`src/rtl/spi_slave.sv`:
```
// spi_slave: SPI responder for the far end of the SPI master link.
//
// SCLK, CS_n and MOSI are oversampled by i_clk through SYNC_STAGES-deep
// synchronizers. Edges of the synchronized SCLK are classified as leading or
// trailing against the CPOL captured at CS_n assertion, and mapped to
// sample/drive edges by the captured CPHA. Words are MSB-first.
//
// Ports:
//   i_clk, i_rst        system clock, synchronous active-high reset
//   i_cpol, i_cpha      SPI mode, captured when CS_n asserts
//   i_sclk, i_cs_n      asynchronous SPI clock and chip select (active-low)
//   i_mosi              asynchronous master-out data
//   o_miso, o_miso_oe   slave-out data and its output enable (ACTIVE only)
//   i_tx_data/valid     write into the one-entry transmit holding buffer
//   o_tx_rdy            holding buffer empty
//   o_rx_data/valid     last received word, one-cycle update strobe
//   o_tx_underrun       one-cycle pulse when a word load finds the buffer empty
//   o_busy              frame in progress (ACTIVE)
module spi_slave #(
  parameter int DATA_WIDTH  = 8,
  parameter int SYNC_STAGES = 2
) (
  input  logic                  i_clk,
  input  logic                  i_rst,
  input  logic                  i_cpol,
  input  logic                  i_cpha,
  input  logic                  i_sclk,
  input  logic                  i_cs_n,
  input  logic                  i_mosi,
  output logic                  o_miso,
  output logic                  o_miso_oe,
  input  logic [DATA_WIDTH-1:0] i_tx_data,
  input  logic                  i_tx_valid,
  output logic                  o_tx_rdy,
  output logic [DATA_WIDTH-1:0] o_rx_data,
  output logic                  o_rx_valid,
  output logic                  o_tx_underrun,
  output logic                  o_busy
);

  localparam int CNT_W = $clog2(DATA_WIDTH);
  localparam logic [CNT_W-1:0] LAST_BIT = CNT_W'(DATA_WIDTH - 1);

  typedef enum logic [1:0] {
    WAIT_CS_HIGH,
    IDLE,
    ACTIVE
  } state_t;

  state_t                 state;
  logic [SYNC_STAGES-1:0] sclk_sync;
  logic [SYNC_STAGES-1:0] cs_sync;
  logic [SYNC_STAGES-1:0] mosi_sync;
  logic                   sclk_d;
  logic                   cpol_q;
  logic                   cpha_q;
  logic [CNT_W-1:0]       bit_cnt;
  logic [DATA_WIDTH-1:0]  rx_shift;
  logic [DATA_WIDTH-1:0]  tx_shift;
  logic [DATA_WIDTH-1:0]  tx_buf;
  logic                   buf_full;
  logic                   rx_done_p1;

  logic sclk_s;
  logic cs_s;
  logic mosi_s;
  logic lead_edge;
  logic trail_edge;
  logic sample_edge;
  logic drive_edge;
  logic tx_load;
  logic tx_shift_en;

  // Input synchronizers; sclk_d is the extra flop for edge detection
  always_ff @(posedge i_clk) begin
    if (i_rst) begin
      sclk_sync <= '0;
      cs_sync   <= '0;
      mosi_sync <= '0;
      sclk_d    <= 1'b0;
    end else begin
      sclk_sync <= {sclk_sync[SYNC_STAGES-2:0], i_sclk};
      cs_sync   <= {cs_sync[SYNC_STAGES-2:0], i_cs_n};
      mosi_sync <= {mosi_sync[SYNC_STAGES-2:0], i_mosi};
      sclk_d    <= sclk_sync[SYNC_STAGES-1];
    end
  end

  always_comb begin
    sclk_s      = sclk_sync[SYNC_STAGES-1];
    cs_s        = cs_sync[SYNC_STAGES-1];
    mosi_s      = mosi_sync[SYNC_STAGES-1];
    lead_edge   = (sclk_d == cpol_q) && (sclk_s != cpol_q);
    trail_edge  = (sclk_d != cpol_q) && (sclk_s == cpol_q);
    sample_edge = cpha_q ? trail_edge : lead_edge;
    drive_edge  = cpha_q ? lead_edge : trail_edge;
    // A drive edge seen with the counter at 0 starts a new word in both
    // phases: for CPHA=1 it is the word's first leading edge, for CPHA=0 it
    // is the trailing edge right after the previous word's last sample.
    tx_load     = ((state == IDLE) && !cs_s && !i_cpha) ||
                  ((state == ACTIVE) && !cs_s && drive_edge && (bit_cnt == '0));
    tx_shift_en = (state == ACTIVE) && !cs_s && drive_edge && (bit_cnt != '0);
  end

  // Frame control, shift registers and transmit buffer
  always_ff @(posedge i_clk) begin
    if (i_rst) begin
      state         <= WAIT_CS_HIGH;
      cpol_q        <= 1'b0;
      cpha_q        <= 1'b0;
      bit_cnt       <= '0;
      rx_shift      <= '0;
      tx_shift      <= '0;
      tx_buf        <= '0;
      buf_full      <= 1'b0;
      rx_done_p1    <= 1'b0;
      o_rx_data     <= '0;
      o_rx_valid    <= 1'b0;
      o_tx_underrun <= 1'b0;
    end else begin
      rx_done_p1    <= 1'b0;
      o_rx_valid    <= rx_done_p1;
      o_tx_underrun <= 1'b0;
      if (rx_done_p1) begin
        o_rx_data <= rx_shift;
      end

      case (state)
        WAIT_CS_HIGH: begin
          if (cs_s) begin
            state <= IDLE;
          end
        end
        IDLE: begin
          if (!cs_s) begin
            state   <= ACTIVE;
            cpol_q  <= i_cpol;
            cpha_q  <= i_cpha;
            bit_cnt <= '0;
          end
        end
        ACTIVE: begin
          if (cs_s) begin
            state <= IDLE;
          end else if (sample_edge) begin
            rx_shift   <= {rx_shift[DATA_WIDTH-2:0], mosi_s};
            bit_cnt    <= (bit_cnt == LAST_BIT) ? '0 : bit_cnt + 1'b1;
            rx_done_p1 <= (bit_cnt == LAST_BIT);
          end
        end
        default: state <= WAIT_CS_HIGH;
      endcase

      if (tx_load) begin
        tx_shift      <= buf_full ? tx_buf : '0;
        o_tx_underrun <= !buf_full;
        buf_full      <= 1'b0;
      end else if (tx_shift_en) begin
        tx_shift <= {tx_shift[DATA_WIDTH-2:0], 1'b0};
      end

      // Placed after the load so a same-cycle write refills the buffer
      if (i_tx_valid && !buf_full) begin
        tx_buf   <= i_tx_data;
        buf_full <= 1'b1;
      end
    end
  end

  assign o_busy    = (state == ACTIVE);
  assign o_miso_oe = (state == ACTIVE);
  assign o_miso    = (state == ACTIVE) ? tx_shift[DATA_WIDTH-1] : 1'b0;
  assign o_tx_rdy  = !buf_full;

endmodule

```
`config.mk`:
```
export PLATFORM = asap7
export DESIGN_NAME = spi_slave
export DESIGN_NICKNAME = d
export VERILOG_FILES = /design/src/rtl/spi_slave.sv
export SDC_FILE = /design/constraint.sdc
export NUM_CORES = 1
export LEC_CHECK = 0
export ABC_AREA = 1
export BUFFER_PORTS_ARGS = -buffer_cell BUFx2_ASAP7_75t_R
export CAP_MARGIN = 30
export CORE_MARGIN = 0.5
export CORE_UTILIZATION = 25
export CORNER = WC
export DETAILED_ROUTE_END_ITERATION = 10
export SYNTH_ARGS = -nofsm -noshare
export SYNTH_HDL_FRONTEND = slang
export SYNTH_SLANG_ARGS = --single-unit
```
`constraint.sdc`:
```
# times in ps, capacitances in fF
create_clock -name i_clk -period 670 [get_ports i_clk]
set_clock_uncertainty 5 [all_clocks]
set_input_delay 67 -clock i_clk [delete_from_list [all_inputs] [get_ports i_clk]]
set_output_delay 67 -clock i_clk [all_outputs]
set_load 5 [all_outputs]
```
== After elaboration in Yosys (flattened, before gate mapping) ==
Index checks and enable logic that the tools add are counted.

* Shifts and indexed selects: 0
* $mul: 0
* Div/mod/pow operators: 0
* Add/sub/neg operators: 1
* Reductions and logical operators: 26
* Order comparisons: 0
* Mux-type cells: 16
* Bitwise gates (word level): 4
* Equal/unequal tests: 11

{| class="wikitable"
|+ Operators with widths
! operator !! number
|-
| two-way mux 8 bit || 3
|-
| two-way mux 3 bit || 4
|-
| logical AND 1 bit || 9
|-
| case mux 3 bit (2 select lines) || 1
|-
| nonzero test 2 bit || 3
|-
| two-way mux 1 bit || 5
|-
| two-way mux 2 bit || 2
|-
| inequality test 2 x 1 -> 1 bit, second input constant || 2
|-
| inequality test 2 bit, second input constant || 2
|-
| NOT 1 bit || 4
|-
| case mux 2 bit (2 select lines) || 1
|-
| AND reduction 2 bit || 2
|-
| AND reduction 4 bit || 1
|-
| OR reduction 2 bit || 2
|-
| OR reduction 4 bit || 1
|-
| adder 3 x 1 -> 3 bit, second input constant || 1
|-
| == test 3 bit, second input constant || 1
|-
| logical NOT 1 bit || 3
|-
| logical NOT 3 bit || 1
|-
| AND reduction 3 bit || 1
|-
| nonzero test 3 bit || 1
|-
| == test 1 bit || 2
|-
| == test 2 x 1 -> 1 bit, second input constant || 1
|-
| == test 2 bit, second input constant || 1
|-
| 3 further kinds || 4
|}

* Bits in read-only memories: 0
* Bits in writable memories: 0
* Flip-flop bits (word level): 50
* Memories kept: 0
* Bits in latches: 0
* Output and inout bits: 14
* Input bits: 16

== Logic depth before layout (Yosys ltp) ==
Gate-level depths: netlist (run 1).

* Depth in word-level cells: 8
* Depth in mapped cells: 9
* Depth with buffers taken out: 8

== Worst setup path before layout (run 1) ==
Ideal clock, no wire load.

* Path type: reg2reg
* Start point: register cpol_q
* End point: register o_tx_underrun
* Setup time: 30.0 ps
* Slack: 292.3 ps
* Arrival: 342.7 ps
* Path buffers: 0
* Data required time: 635.0 ps
* Stages on the path, launching flop included: 6
* Cells stage by stage: DFFHQNx1 XNOR2x2 NOR2x2 NOR2x1 OAI21x1 AND4x2

* Cells in the longest elaborated chain, start to end: 8
* Elaborated cells on any way between the ends: 12
* Classes of those cells: eq/ne (4); mux (1); bitwise (1); reduce/logical (6)

{| class="wikitable"
|+ Ends and longest elaborated chain
! what !! line !! RTL
|-
| start, declared || 55 || <nowiki>logic cpol_q;</nowiki>
|-
| start signal, assigned || 137 || <nowiki>cpol_q <= i_cpol;</nowiki>
|-
| inequality test 1 bit (tied with other cells) || 94 || <nowiki>trail_edge = (sclk_d != cpol_q) && (sclk_s == cpol_q);</nowiki>
|-
| logical AND 1 bit (on tied branches) || 94, 93 ||
|-
| two-way mux 1 bit * || 96 || <nowiki>drive_edge = cpha_q ? lead_edge : trail_edge;</nowiki>
|-
| logical AND 1 bit * (2 in a row) || 101 || <nowiki>((state == ACTIVE) && !cs_s && drive_edge && (bit_cnt == '0));</nowiki>
|-
| logical OR 1 bit * || 100 || <nowiki>tx_load = ((state == IDLE) && !cs_s && !i_cpha) ||</nowiki>
|-
| NOT 1 bit (no line) * || - ||
|-
| OR reduction 2 bit (no line) * || - ||
|-
| end signal, assigned || 156 || <nowiki>o_tx_underrun <= !buf_full;</nowiki>
|-
| end, declared || 37 || <nowiki>output logic o_tx_underrun,</nowiki>
|}

Mark *: on every way between the ends. The rest lies on a longest branch, timed or not.
A chain may end at the register's enable or synchronous reset.

== Worst setup path in the final report (run 1) ==
* Start point: register cs_sync[1]
* End point: register tx_shift[5]

* Cells in the longest elaborated chain, start to end: 6
* Elaborated cells on any way between the ends: 10
* Classes of those cells: mux (1); reduce/logical (9)

{| class="wikitable"
|+ Ends and longest elaborated chain
! what !! line !! RTL
|-
| start, declared || 52 || <nowiki>logic [SYNC_STAGES-1:0] cs_sync;</nowiki>
|-
| start signal, assigned || 83 || <nowiki>cs_sync <= {cs_sync[SYNC_STAGES-2:0], i_cs_n};</nowiki>
|-
| logical NOT 1 bit * || 100, 101, 102 ||
|-
| logical AND 1 bit (2 in a row) || 101, 102 ||
|-
| logical AND 1 bit || 101 ||
|-
| logical OR 1 bit || 100 ||
|-
| two-way mux 8 bit / nonzero test 2 bit (equally long branches) || - ||
|-
| end signal, assigned || 155 || <nowiki>tx_shift <= buf_full ? tx_buf : '0;</nowiki>
|-
| end signal, assigned || 159 || <nowiki>tx_shift <= {tx_shift[DATA_WIDTH-2:0], 1'b0};</nowiki>
|-
| end, declared || 59 || <nowiki>logic [DATA_WIDTH-1:0] tx_shift;</nowiki>
|}

Marks and branches as above.

==> summary.txt, run 1 <==
Run status
  – Status: completed

Routing
  – Drt wl/cell: between 1 and 1.5 um
  – Initial DRT Pass Iterations: 2
  – Routed via count: between 2000 and 2500
  – Drt total wl: about 530 um
  – Drt drc: 0
  – DRT antenna net count: 0
  – First DRT Iteration DRCs: 29
  – Via/cell ratio: approximately 5.6

Floorplanning
  – # IOs: 30
  – Die width: approximately 13 um
  – Die Span Y: 12.9 um
  – Row count: 44
  – Die area: about 170 um^2
  – Core ar.: 141 um^2
  – Starting Density: 0.252

Final layout
  – Design area: ~40 um^2
  – Non-Filler Instances: 375
  – Layout area overhead: 9.63%
  – Register area: between 10 and 15 um^2
  – Area of the multi-input gates: about 17 um^2
  – Share of layout cells above drive strength 1: 0.348
  – Antenna diodes: 0
  – Final net count: ~300
  – Fillcell total: ~650

Power
  – Reg power frac: 0.584
  – Int Power: around 90 uW
  – Switching pwr: approximately 35 uW
  – Worst vdd ir: between 0.8 and 0.9 mV
  – P_leak: a little under 0.5 uW
  – Comb power frac: 0.104
  – Pwr dens: roughly 3200 nW/um^2
  – Clock group share of total power: 0.312
  – Sw Ratio: 0.277

Job
  – Max Cap Viol: 0

Critical path
  – Crit path launch type: register
  – Crit path capture type: register
  – Crit path max fanout: 13
  – Worst r2r src: cs_sync[1]
  – FF-to-FF End: tx_shift[5]
  – Critical Path AT: approximately 520 ps
  – CP Class: reg2reg
  – Worst endpoint required time: ~730 ps
  – Reg2Reg Setup Slack: roughly 210 ps
  – R2R depth: 7

Clock tree
  – Clock-pin slew on the worst setup and hold paths: 48 ps
  – Hold_buf cts: 3
  – CTS sink cnt: 50
  – Setup Buffers After CTS: 0
  – Buffer depth of the longest clock path: 2
  – Root Driver: BUFx4
  – Post-CTS Resized: 0
  – Cts bufs inserted: 5
  – Htree depth: 2
  – CTS tree: built
  – Clk Latency, worst-skew pair: approximately 87 ps

Timing
  – Min cycle time layout: 455 ps
  – Post-route setup TNS: 0 ps
  – Final Hold Viols: 0
  – Relative slew slack: 0.204
  – Worst Tran Pin Value: 255 ps
  – RSZ-0062 raised after global routing: false
  – Max frequency: around 2200 MHz
  – Fin crit share: 0.679
  – Final setup vio count: 0
  – Final Max Slew Viols: 0

Yosys
  – Synth top area share: 0.410
  – Main synth FF type: DFFHQNx1
  – Fraction of the yosys area taken by sequential cells: 0.410
  – Post-synthesis average cell area: around 0.13 um^2
  – Synth Warn #: 1
  – Post-synthesis instance total: about 280
  – Flops & latches, synth: 50
  – Synth cell types: 27
  – Synthesized netlist net count: about 300
  – Post-Syn Area: ~36 um^2
  – Most common cell in the netlist: DFFHQNx1
  – Synth area leader: DFFHQNx1
  – Async SR Flop Fraction: 0
  – Synth area leaders: DFFHQNx1, NAND2x1, OA211x2
  – Commonest cells post-synth: DFFHQNx1, INVx1, NAND2x1, BUFx2, NOR2x1

Placement
  – Dpl cell area: about 38 um^2
  – Port bufs: 29
  – Post-Place Cells: roughly 360
  – Final HPWL DP: between 300 and 400 um
  – RePlAce Congestion: approximately 0.51

Global route
  – GRT overflow: 0
  – Gr usage total: 0.0418
  – First-pass GRT wire length: about 900 um
  – Vias in the first global route: around 2000
  – Largest net degree at the start of global routing: 27

Worst hold path
  – WHS Endpoint: tx_buf[3]
  – Hold path cells: 2
  – HP Start: i_tx_data[3]
  – Type of the most critical hold path: in2reg
==> routing by layer <==
layer	wire, um	track usage	vias to the layer above
M4	25	0.0128	20
M7	0	0	-
M3	258	0.0857	66
M6	0	0	0
M2	229	0.0925	1119
M5	13	0.0114	0
M1	-	-	883
==> layout make-up <==
type                       instances  area share
timing repair buffer              33      0.0617
multi-input combinational        158       0.427
tap                               88      0.0658
clock inverter                     3      0.0135
inverter                          38      0.0445
clock buffer                       5      0.0131
sequential                        50       0.374
==> critical path: stages (launching register included) <==
cell and delay (ps):
DFFHQNx1 108, AND3x4 64, NAND2x1 87, NAND2x2 47
INVx2 41, NOR2x1 23, OA21x2 42, NOR2x2 14
==> flip-flops by register name (all words and copies together), names as in the netlist, 2 cells and up <==
register   count
o_rx_data      8
tx_shift       8
tx_buf         8
mosi_sync      2
sclk_sync      2
cs_sync        2
rx_shift       8
state          2
bit_cnt        3
==> worst max path at each step <==
stage	cells after the start	slack (ps)	from	to
floorplan	5	292	cpol_q	o_tx_underrun
global placement	7	232	cs_sync[1]	tx_shift[5]
detailed placement	7	224	cs_sync[1]	tx_shift[5]
CTS	7	217	cs_sync[1]	tx_shift[5]
global route	6	201	cs_sync[1]	tx_shift[0]
finish	7	215	cs_sync[1]	tx_shift[5]
==> logic make-up after synthesis <==
family          after synthesis  synth area share
buf+inv                      70             0.121
flops                        50             0.410
compound gates               69             0.211
xor+xnor                      4            0.0185
simple gates                 85             0.239
==> power groups by stage <==
| stage | Sequential [uW] | Clock, uW | Combinational [uW] |
|---|---|---|---|
| 2_1_floorplan | 76.1 | 0 | 12.3 |
| 3_3_place_gp | 76.4 | 0 | 12.9 |
| 3_5_place_dp | 76.4 | 0 | 12.9 |
| 5_1_grt | 73.6 | 42.2 | 13.8 |
| 4_1_cts | 73.4 | 39.9 | 13.2 |
| 6_report | 73.4 | 39.3 | 13.0 |
==> cells in the final DEF, fill, tap and decap left out <==
cell type / instances
XOR2x1: 1
INVx2: 3
AOI22x1: 3
NAND2x2: 3
BUFx4: 5
AND3x1: 7
AND2x2: 5
BUFx2: 33
XNOR2x2: 2
OA21x2: 10
AND3x4: 1
INVx5: 2
OR3x1: 2
AOI21x1: 15
NAND3x1: 1
DFFHQNx1: 50
AO21x1: 16
NOR2x1: 21
OAI21x1: 5
INVx1: 34
AND4x2: 2
OA211x2: 19
INVx3: 1
XOR2x2: 1
NOR2x2: 11
CKINVDCx8: 1
AO21x2: 1
NAND2x1: 32
==> metrics by stage <==
stage               hold slack [ps]  setup WS, ps   util  power [uW]
finish                         17.4           215  0.276         126
global route                   14.4           201  0.276         130
CTS                            17.0           217  0.276         126
detailed placement             68.1           224  0.267        89.3
global placement               67.7           232  0.267        89.3
floorplan                      66.7           292      -        88.3
No activity file was read; power rests on OpenSTA's default activity.
==> inputs of run 2 (changes only) <==
Settings changed: ABC_AREA 1 to 0.
Clock period 670 ps to 420 ps, I/O delays scaled along.
==> run 2 against run 1 <==
The run now ends with hold timing unresolved. Utilization up 0.30 points. Die area is 4.8% lower. Synthesized cell count fell by 9.0%. Global-route usage shrank 0.29 points. Total power rose by 54%. Critical path type unchanged. Highest routed layer unchanged. Count of clock-buffer cells in the layout rose by 1.
==> summary.txt, run 2 <==
Run status
  – Status: finished with violations
  – Failing checks: hold timing

Clock tree
  – CTS sink cnt: 50 (unchanged)
  – Clock-pin slew on the worst setup and hold paths: 41 ps (-7 ps)
  – Root Driver: BUFx4
  – Post-CTS Resized: 0 (unchanged)
  – CTS tree: built
  – Cts bufs inserted: 5 (unchanged)
  – Setup Buffers After CTS: 0 (unchanged)
  – Hold_buf cts: 12 (+9)
  – Clk Latency, worst-skew pair: 84 ps (-2 ps)
  – Htree depth: 2 (unchanged)
  – Buffer depth of the longest clock path: 2 (unchanged)

Global route
  – M3 Resource Use GR: 0.0790 (-0.00660)
  – Busiest grt layer: M2
  – GRT overflow: 0 (unchanged)
  – M4 Track Usage GR: 0.0194 (+0.00653)
  – Vias in the first global route: 1874 (-6.7%)
  – First-pass GRT wire length: 813 um (-9.8%)
  – M2 Use GR: 0.0820 (-0.0105)
  – Gr usage total: 0.0389 (-0.00292)
  – Largest net degree at the start of global routing: 37 (+37%)

Yosys
  – Post-Syn Area: 33.7 um^2 (-5.2%)
  – Post-synthesis average cell area: 0.133 um^2 (+4.2%)
  – Synthesized netlist net count: 269 (-8.5%)
  – Most common cell in the netlist: DFFHQNx1
  – Synth area leader: DFFHQNx1
  – Synth top area share: 0.433 (+0.0225)
  – Synth cell types: 28 (+3.7%)
  – Synth Warn #: 1 (unchanged)
  – Async SR Flop Fraction: 0 (unchanged)
  – Fraction of the yosys area taken by sequential cells: 0.433 (+0.0225)
  – Flops & latches, synth: 50 (unchanged)
  – Post-synthesis instance total: 253 (-9.0%)
  – Main synth FF type: DFFHQNx1
  – Commonest cells post-synth: DFFHQNx1, BUFx2, INVx1, NAND2x1, OA211x2
  – Synth area leaders: DFFHQNx1, OA211x2, NAND2x1

Routing
  – WL M4: 29 um (+16%)
  – Drt total wl: 487 um (-7.6%)
  – First DRT Iteration DRCs: 62 (+110%)
  – DRT antenna net count: 0 (unchanged)
  – M3 WL: 245 um (-5.0%)
  – DRT M2 WL: 204 um (-11%)
  – Drt drc: 0 (unchanged)
  – Via/cell ratio: 5.62 (+0.86%)
  – Routed via count: 1988 (-4.8%)
  – Drt wl/cell: 1.38 um (-2.1%)
  – Initial DRT Pass Iterations: 4 (+2)

Floorplanning
  – Row count: 42 (-4.5%)
  – Die Span Y: 12.6 um (-2.4%)
  – Die area: 159 um^2 (-4.8%)
  – Core ar.: 131 um^2 (-7.1%)
  – Starting Density: 0.257 (+0.00527)
  – # IOs: 30 (unchanged)
  – Die width: 12.6 um (-2.4%)

Timing
  – Relative slew slack: 0.298 (+0.0941)
  – Post-route setup TNS: 0 ps (unchanged)
  – Final Hold Viols: 1 (+1)
  – Final setup vio count: 0 (unchanged)
  – Final Max Slew Viols: 0 (unchanged)
  – Max frequency: 2520 MHz (+15%)
  – Fin crit share: 0.945 (+0.265)
  – Worst Tran Pin Value: 225 ps (-30.1 ps)
  – Min cycle time layout: 397 ps (-58.3 ps)
  – RSZ-0062 raised after global routing: false
  – Hold slack final: -0.573 ps (-17.9 ps)

Critical path
  – Crit path capture type: register
  – Critical Path AT: 457 ps (-59 ps)
  – Worst endpoint required time: 481 ps (-250 ps)
  – Crit path launch type: register
  – CP Class: reg2reg
  – Crit path max fanout: 19 (+6)

Final layout
  – Share of layout cells above drive strength 1: 0.415 (+0.0664)
  – Fillcell total: 598 (-8.1%)
  – Design area: 36.6 um^2 (-6.1%)
  – Non-Filler Instances: 354 (-5.6%)
  – Antenna diodes: 0 (unchanged)
  – Final net count: 285 (-5.6%)
  – Most frequent cells in the layout: DFFHQNx1, BUFx2, INVx1, NAND2x1, OA211x2
  – Layout area overhead: 8.56%

Placement
  – Dpl cell area: 34.7 um^2 (-8.2%)
  – RePlAce Congestion: 0.497 (-1.8%)
  – Final HPWL DP: 344 um (-11%)
  – Port bufs: 29 (unchanged)
  – Post-Place Cells: 330 (-9.3%)

Worst hold path
  – Type of the most critical hold path: in2reg

Job
  – Max Cap Viol: 0 (unchanged)

Power
  – P_leak: 0.459 uW (-6.2%)
  – Worst vdd ir: 1.30 mV (+47%)
  – Pwr dens: 5300 nW/um^2 (+64%)
run 2: cell count changes in the layout (fill, tap and decap cells not counted), moves of 9 or more:
cell and change:
BUFx2 +17, AOI21x1 -15, NOR2x2 -11, NOR2x1 -13, AND3x1 +9, OA211x2 +9
run 2: critical path: stages (launching register included):
cell and delay, ps:
DFFHQNx1 110, XOR2x1 47, AND3x2 49, OA21x2 79, AO32x1 54, OA21x2 31
run 2: cells by family (layout without fill, tap and decap cells):
group,after synthesis,in the layout,synth area share
xor+xnor,2,2,0.0104
flops,50,50,0.433
compound gates,62,62,0.216
buf+inv,71,88,0.158
simple gates,68,68,0.183
run 2: final cells by class:
class / count / area, um^2 / area share
Multi-Input combinational cell: 132 / 13.8 / 0.377
Sequential cell: 50 / 14.6 / 0.398
Timing Repair Buffer: 50 / 3.65 / 0.0996
Inverter: 30 / 1.34 / 0.0367
Clock inverter: 2 / 0.146 / 0.00398
Clock buffer: 6 / 0.627 / 0.0171
Tap cell: 84 / 2.45 / 0.0669
run 2: metal layers:
layer	vias up	share of wire
M7	-	0
M6	0	0
M5	0	0.016
M4	21	0.060
M3	72	0.50
M2	1050	0.42
M1	845	-
run 2: through the flow:
| step | setup WS, ps | utilization | total power [uW] | hold slack (ps) |
|---|---|---|---|---|
| 2_1_floorplan | 41.0 | - | 139 | 46.6 |
| 3_3_place_gp | 32.4 | 0.264 | 140 | 68.0 |
| 3_5_place_dp | 26.1 | 0.264 | 140 | 67.7 |
| 4_1_cts | 22.4 | 0.277 | 195 | 0.726 |
| 5_1_grt | 9.65 | 0.279 | 200 | 1.64 |
| 6_report | 23.3 | 0.279 | 194 | -0.573 |
run 2: power breakdown:
| group | internal, uW | switching, uW | leakage (uW) | total (uW) |
|---|---|---|---|---|
| combinational | 10.2 | 9.47 | 0.317 | 20.0 |
| sequential | 114 | 2.38 | 0.130 | 117 |
| clock | 21.9 | 35.0 | 0.0123 | 56.9 |
run 2: final timing paths:
| check | start | depth (start not counted) | to | slack (ps) |
|---|---|---|---|---|
| worst max-delay path | cpol_q | 5 | bit_cnt[2] | 23 |
| worst min register to register | mosi_sync[0] | 1 | mosi_sync[1] | 67 |
| worst min-delay path | i_rst | 3 | mosi_sync[1] | -0.6 |
| worst max register to register | cpol_q | 5 | bit_cnt[2] | 23 |
==> inputs of run 3 (changes only) <==
Settings changed: ABC_AREA 0 to default, CELL_PAD_IN_SITES_DETAIL_PLACEMENT from default to 1, CELL_PAD_IN_SITES_GLOBAL_PLACEMENT from default to 1, PLACE_DENSITY_LB_ADDON from default to 0.1.
==> run 3 against run 2 <==
The flow now finishes without violations. Wire length grew 17%. Flip-flop and latch count is the same. Register-to-register slack gained 15 ps. Sequential share of layout area shrank 0.31 points. Count of clock-buffer cells in the layout grew 1. Worst hold slack gained 4.7 ps. Sequential power is essentially flat. Via count grew 2.2%. Clock power shrank 4.6%. Non-clock buffer count grew 4. Critical path depth shrank 1.
==> summary.txt, run 3 (synthesis results as in run 2) <==
Floorplanning
  – Die Span Y: 12.6 um (unchanged)
  – Starting Density: 0.257 (unchanged)
  – Die area: 159 um^2 (unchanged)
  – Die width: 12.6 um (unchanged)
  – Core ar.: 131 um^2 (unchanged)
  – # IOs: 30 (unchanged)
  – Row count: 42 (unchanged)

Final layout
  – Final Util: 0.281 (+0.00223)
  – Layout area overhead: 9.43%
  – Most frequent cells in the layout: BUFx2, DFFHQNx1, INVx1, NAND2x1, OA211x2
  – Share of layout cells above drive strength 1: 0.421 (+0.00643)
  – Commonest non-fill, non-tap cell in the layout: BUFx2
  – Antenna diodes: 0 (unchanged)
  – Design area: 36.9 um^2 (+0.80%)
  – Final net count: 289 (+1.4%)

Clock tree
  – Buffer depth of the longest clock path: 2 (unchanged)
  – Htree depth: 2 (unchanged)
  – Post-CTS Resized: 0 (unchanged)
  – Setup Buffers After CTS: 0 (unchanged)
  – Root Driver: BUFx4
  – Clk Latency, worst-skew pair: 84 ps (about the same)
  – Cts bufs inserted: 5 (unchanged)
  – Clock-pin slew on the worst setup and hold paths: 41 ps (about the same)
  – Hold_buf cts: 14 (+2)
  – CTS sink cnt: 50 (unchanged)
  – CTS tree: built

Timing
  – Min cycle time layout: 385 ps (-12.2 ps)
  – Max frequency: 2600 MHz (+3.2%)
  – Final Hold Viols: 0 (-1)
  – Fin crit share: 0.916 (-0.0290)
  – Final Max Slew Viols: 0 (unchanged)
  – Post-route setup TNS: 0 ps (unchanged)
  – RSZ-0062 raised after global routing: false
  – Worst setup margin: 35.5 ps (+12.2 ps)
  – Worst Tran Pin Value: 226 ps (+0.867 ps)
  – Final setup vio count: 0 (unchanged)
  – Relative slew slack: 0.295 (-0.00271)

Routing
  – DRT antenna net count: 0 (unchanged)
  – Via/cell ratio: 5.69 (+1.4%)
  – Drt wl/cell: 1.60 um (+16%)
  – Initial DRT Pass Iterations: 4 (unchanged)
  – First DRT Iteration DRCs: 56 (-9.7%)
  – Routed via count: 2032 (+2.2%)
  – Drt total wl: 570 um (+17%)
  – Drt drc: 0 (unchanged)

Global route
  – GRT overflow: 0 (unchanged)
  – First-pass GRT wire length: 945 um (+16%)
  – Vias in the first global route: 2074 (+11%)
  – Busiest grt layer: M2
  – Largest net degree at the start of global routing: 37 (unchanged)
  – M2 Use GR: 0.102 (+0.0195)
  – M4 Track Usage GR: 0.0164 (-0.00298)
  – Gr usage total: 0.0461 (+0.00718)
  – M3 Resource Use GR: 0.0927 (+0.0136)

Power
  – Int Power: 146 uW (-0.68%)
  – Comb power frac: 0.107 (+0.004)
  – Switching pwr: 45.8 uW (-2.3%)
  – Worst vdd ir: 1.38 mV (+5.7%)
  – Tot Pwr: 192 uW (-1.1%)
  – Pwr dens: 5200 nW/um^2 (-1.9%)
  – Sw Ratio: 0.239 (-0.00304)
  – Reg power frac: 0.610 (+0.007)
  – Clock group share of total power: 0.283 (-0.011)
  – P_leak: 0.470 uW (+2.3%)

Placement
  – DP Worst Slack: 41.3 ps (+15.2 ps)
  – RePlAce Congestion: 0.497 (about the same)
  – Final HPWL DP: 401 um (+16%)
  – Port bufs: 29 (unchanged)
  – Dpl cell area: 35.1 um^2 (+1.2%)

Critical path
  – CP Class: reg2out
  – Max stage delay cell, worst path: DFFHQNx1
  – Critical Path Max Stage Delay: 100 ps (-10 ps)
  – Worst r2r src: cpol_q
  – CP dominant cell by count: BUFx2
  – Crit-path cells: BUFx2, NAND2x1, INVx1, BUFx2
  – Critical Path AT: 338 ps (-120 ps)
  – Worst endpoint required time: 373 ps (-108 ps)
  – Crit path max fanout: 6 (-13)
  – Crit path launch type: register
  – Crit path capture type: primary output
  – Worst setup path start: state[0]

Job
  – Max Cap Viol: 0 (unchanged)

Worst hold path
  – HP Start: i_mosi
  – Type of the most critical hold path: in2reg

Run status
  – Status: completed
run 3: cell count changes in the layout (fill, tap and decap cells not counted), sizes merged:
cell  delta
BUF      +5
INV      -2
run 3: power by group through the flow:
| stage | logic, uW | registers, uW | clock network (uW) |
|---|---|---|---|
| 3_3_place_gp | 19.0 | 122 | 0 |
| 6_report | 20.6 | 117 | 54.3 |
| 2_1_floorplan | 16.7 | 122 | 0 |
| 4_1_cts | 20.7 | 117 | 56.4 |
| 5_1_grt | 21.9 | 117 | 59.8 |
| 3_5_place_dp | 19.0 | 122 | 0 |
run 3: final cells by class:
type	count	area, um^2
Clock buffer	7	0.656
Fill cell	704	94.2
Inverter	30	1.34
Multi-Input combinational cell	132	13.8
Sequential cell	50	14.6
Tap cell	84	2.45
Timing Repair Buffer	54	4.05
run 3: worst paths after layout:
check | end | slack, ps | cells after the start
worst max-delay path | o_miso_oe | 35 | 4
worst max register to register | rx_shift[4] | 38 | 6
worst min register to register | cs_sync[1] | 68 | 1
worst min-delay path | mosi_sync[0] | 4 | 3
run 3: routing by layer:
metal | share of wire | routed length, um
M2 | 0.45 | 257
M7 | 0 | 0
M4 | 0.039 | 22
M3 | 0.49 | 277
M6 | 0 | 0
M5 | 0.023 | 13
run 3: per-stage QoR:
stage,hold WS (ps),std cells
2_1_floorplan,46.6,253
5_1_grt,0.134,357
3_3_place_gp,66.7,334
3_5_place_dp,66.7,334
4_1_cts,0.870,355
6_report,4.12,357
run 3: critical path, delay by kind of cell (launching register included):
kind                   cells  cell delay (ps)
buffers and inverters      3              123
DFF                        1              100
and+or+nand+nor            1               30
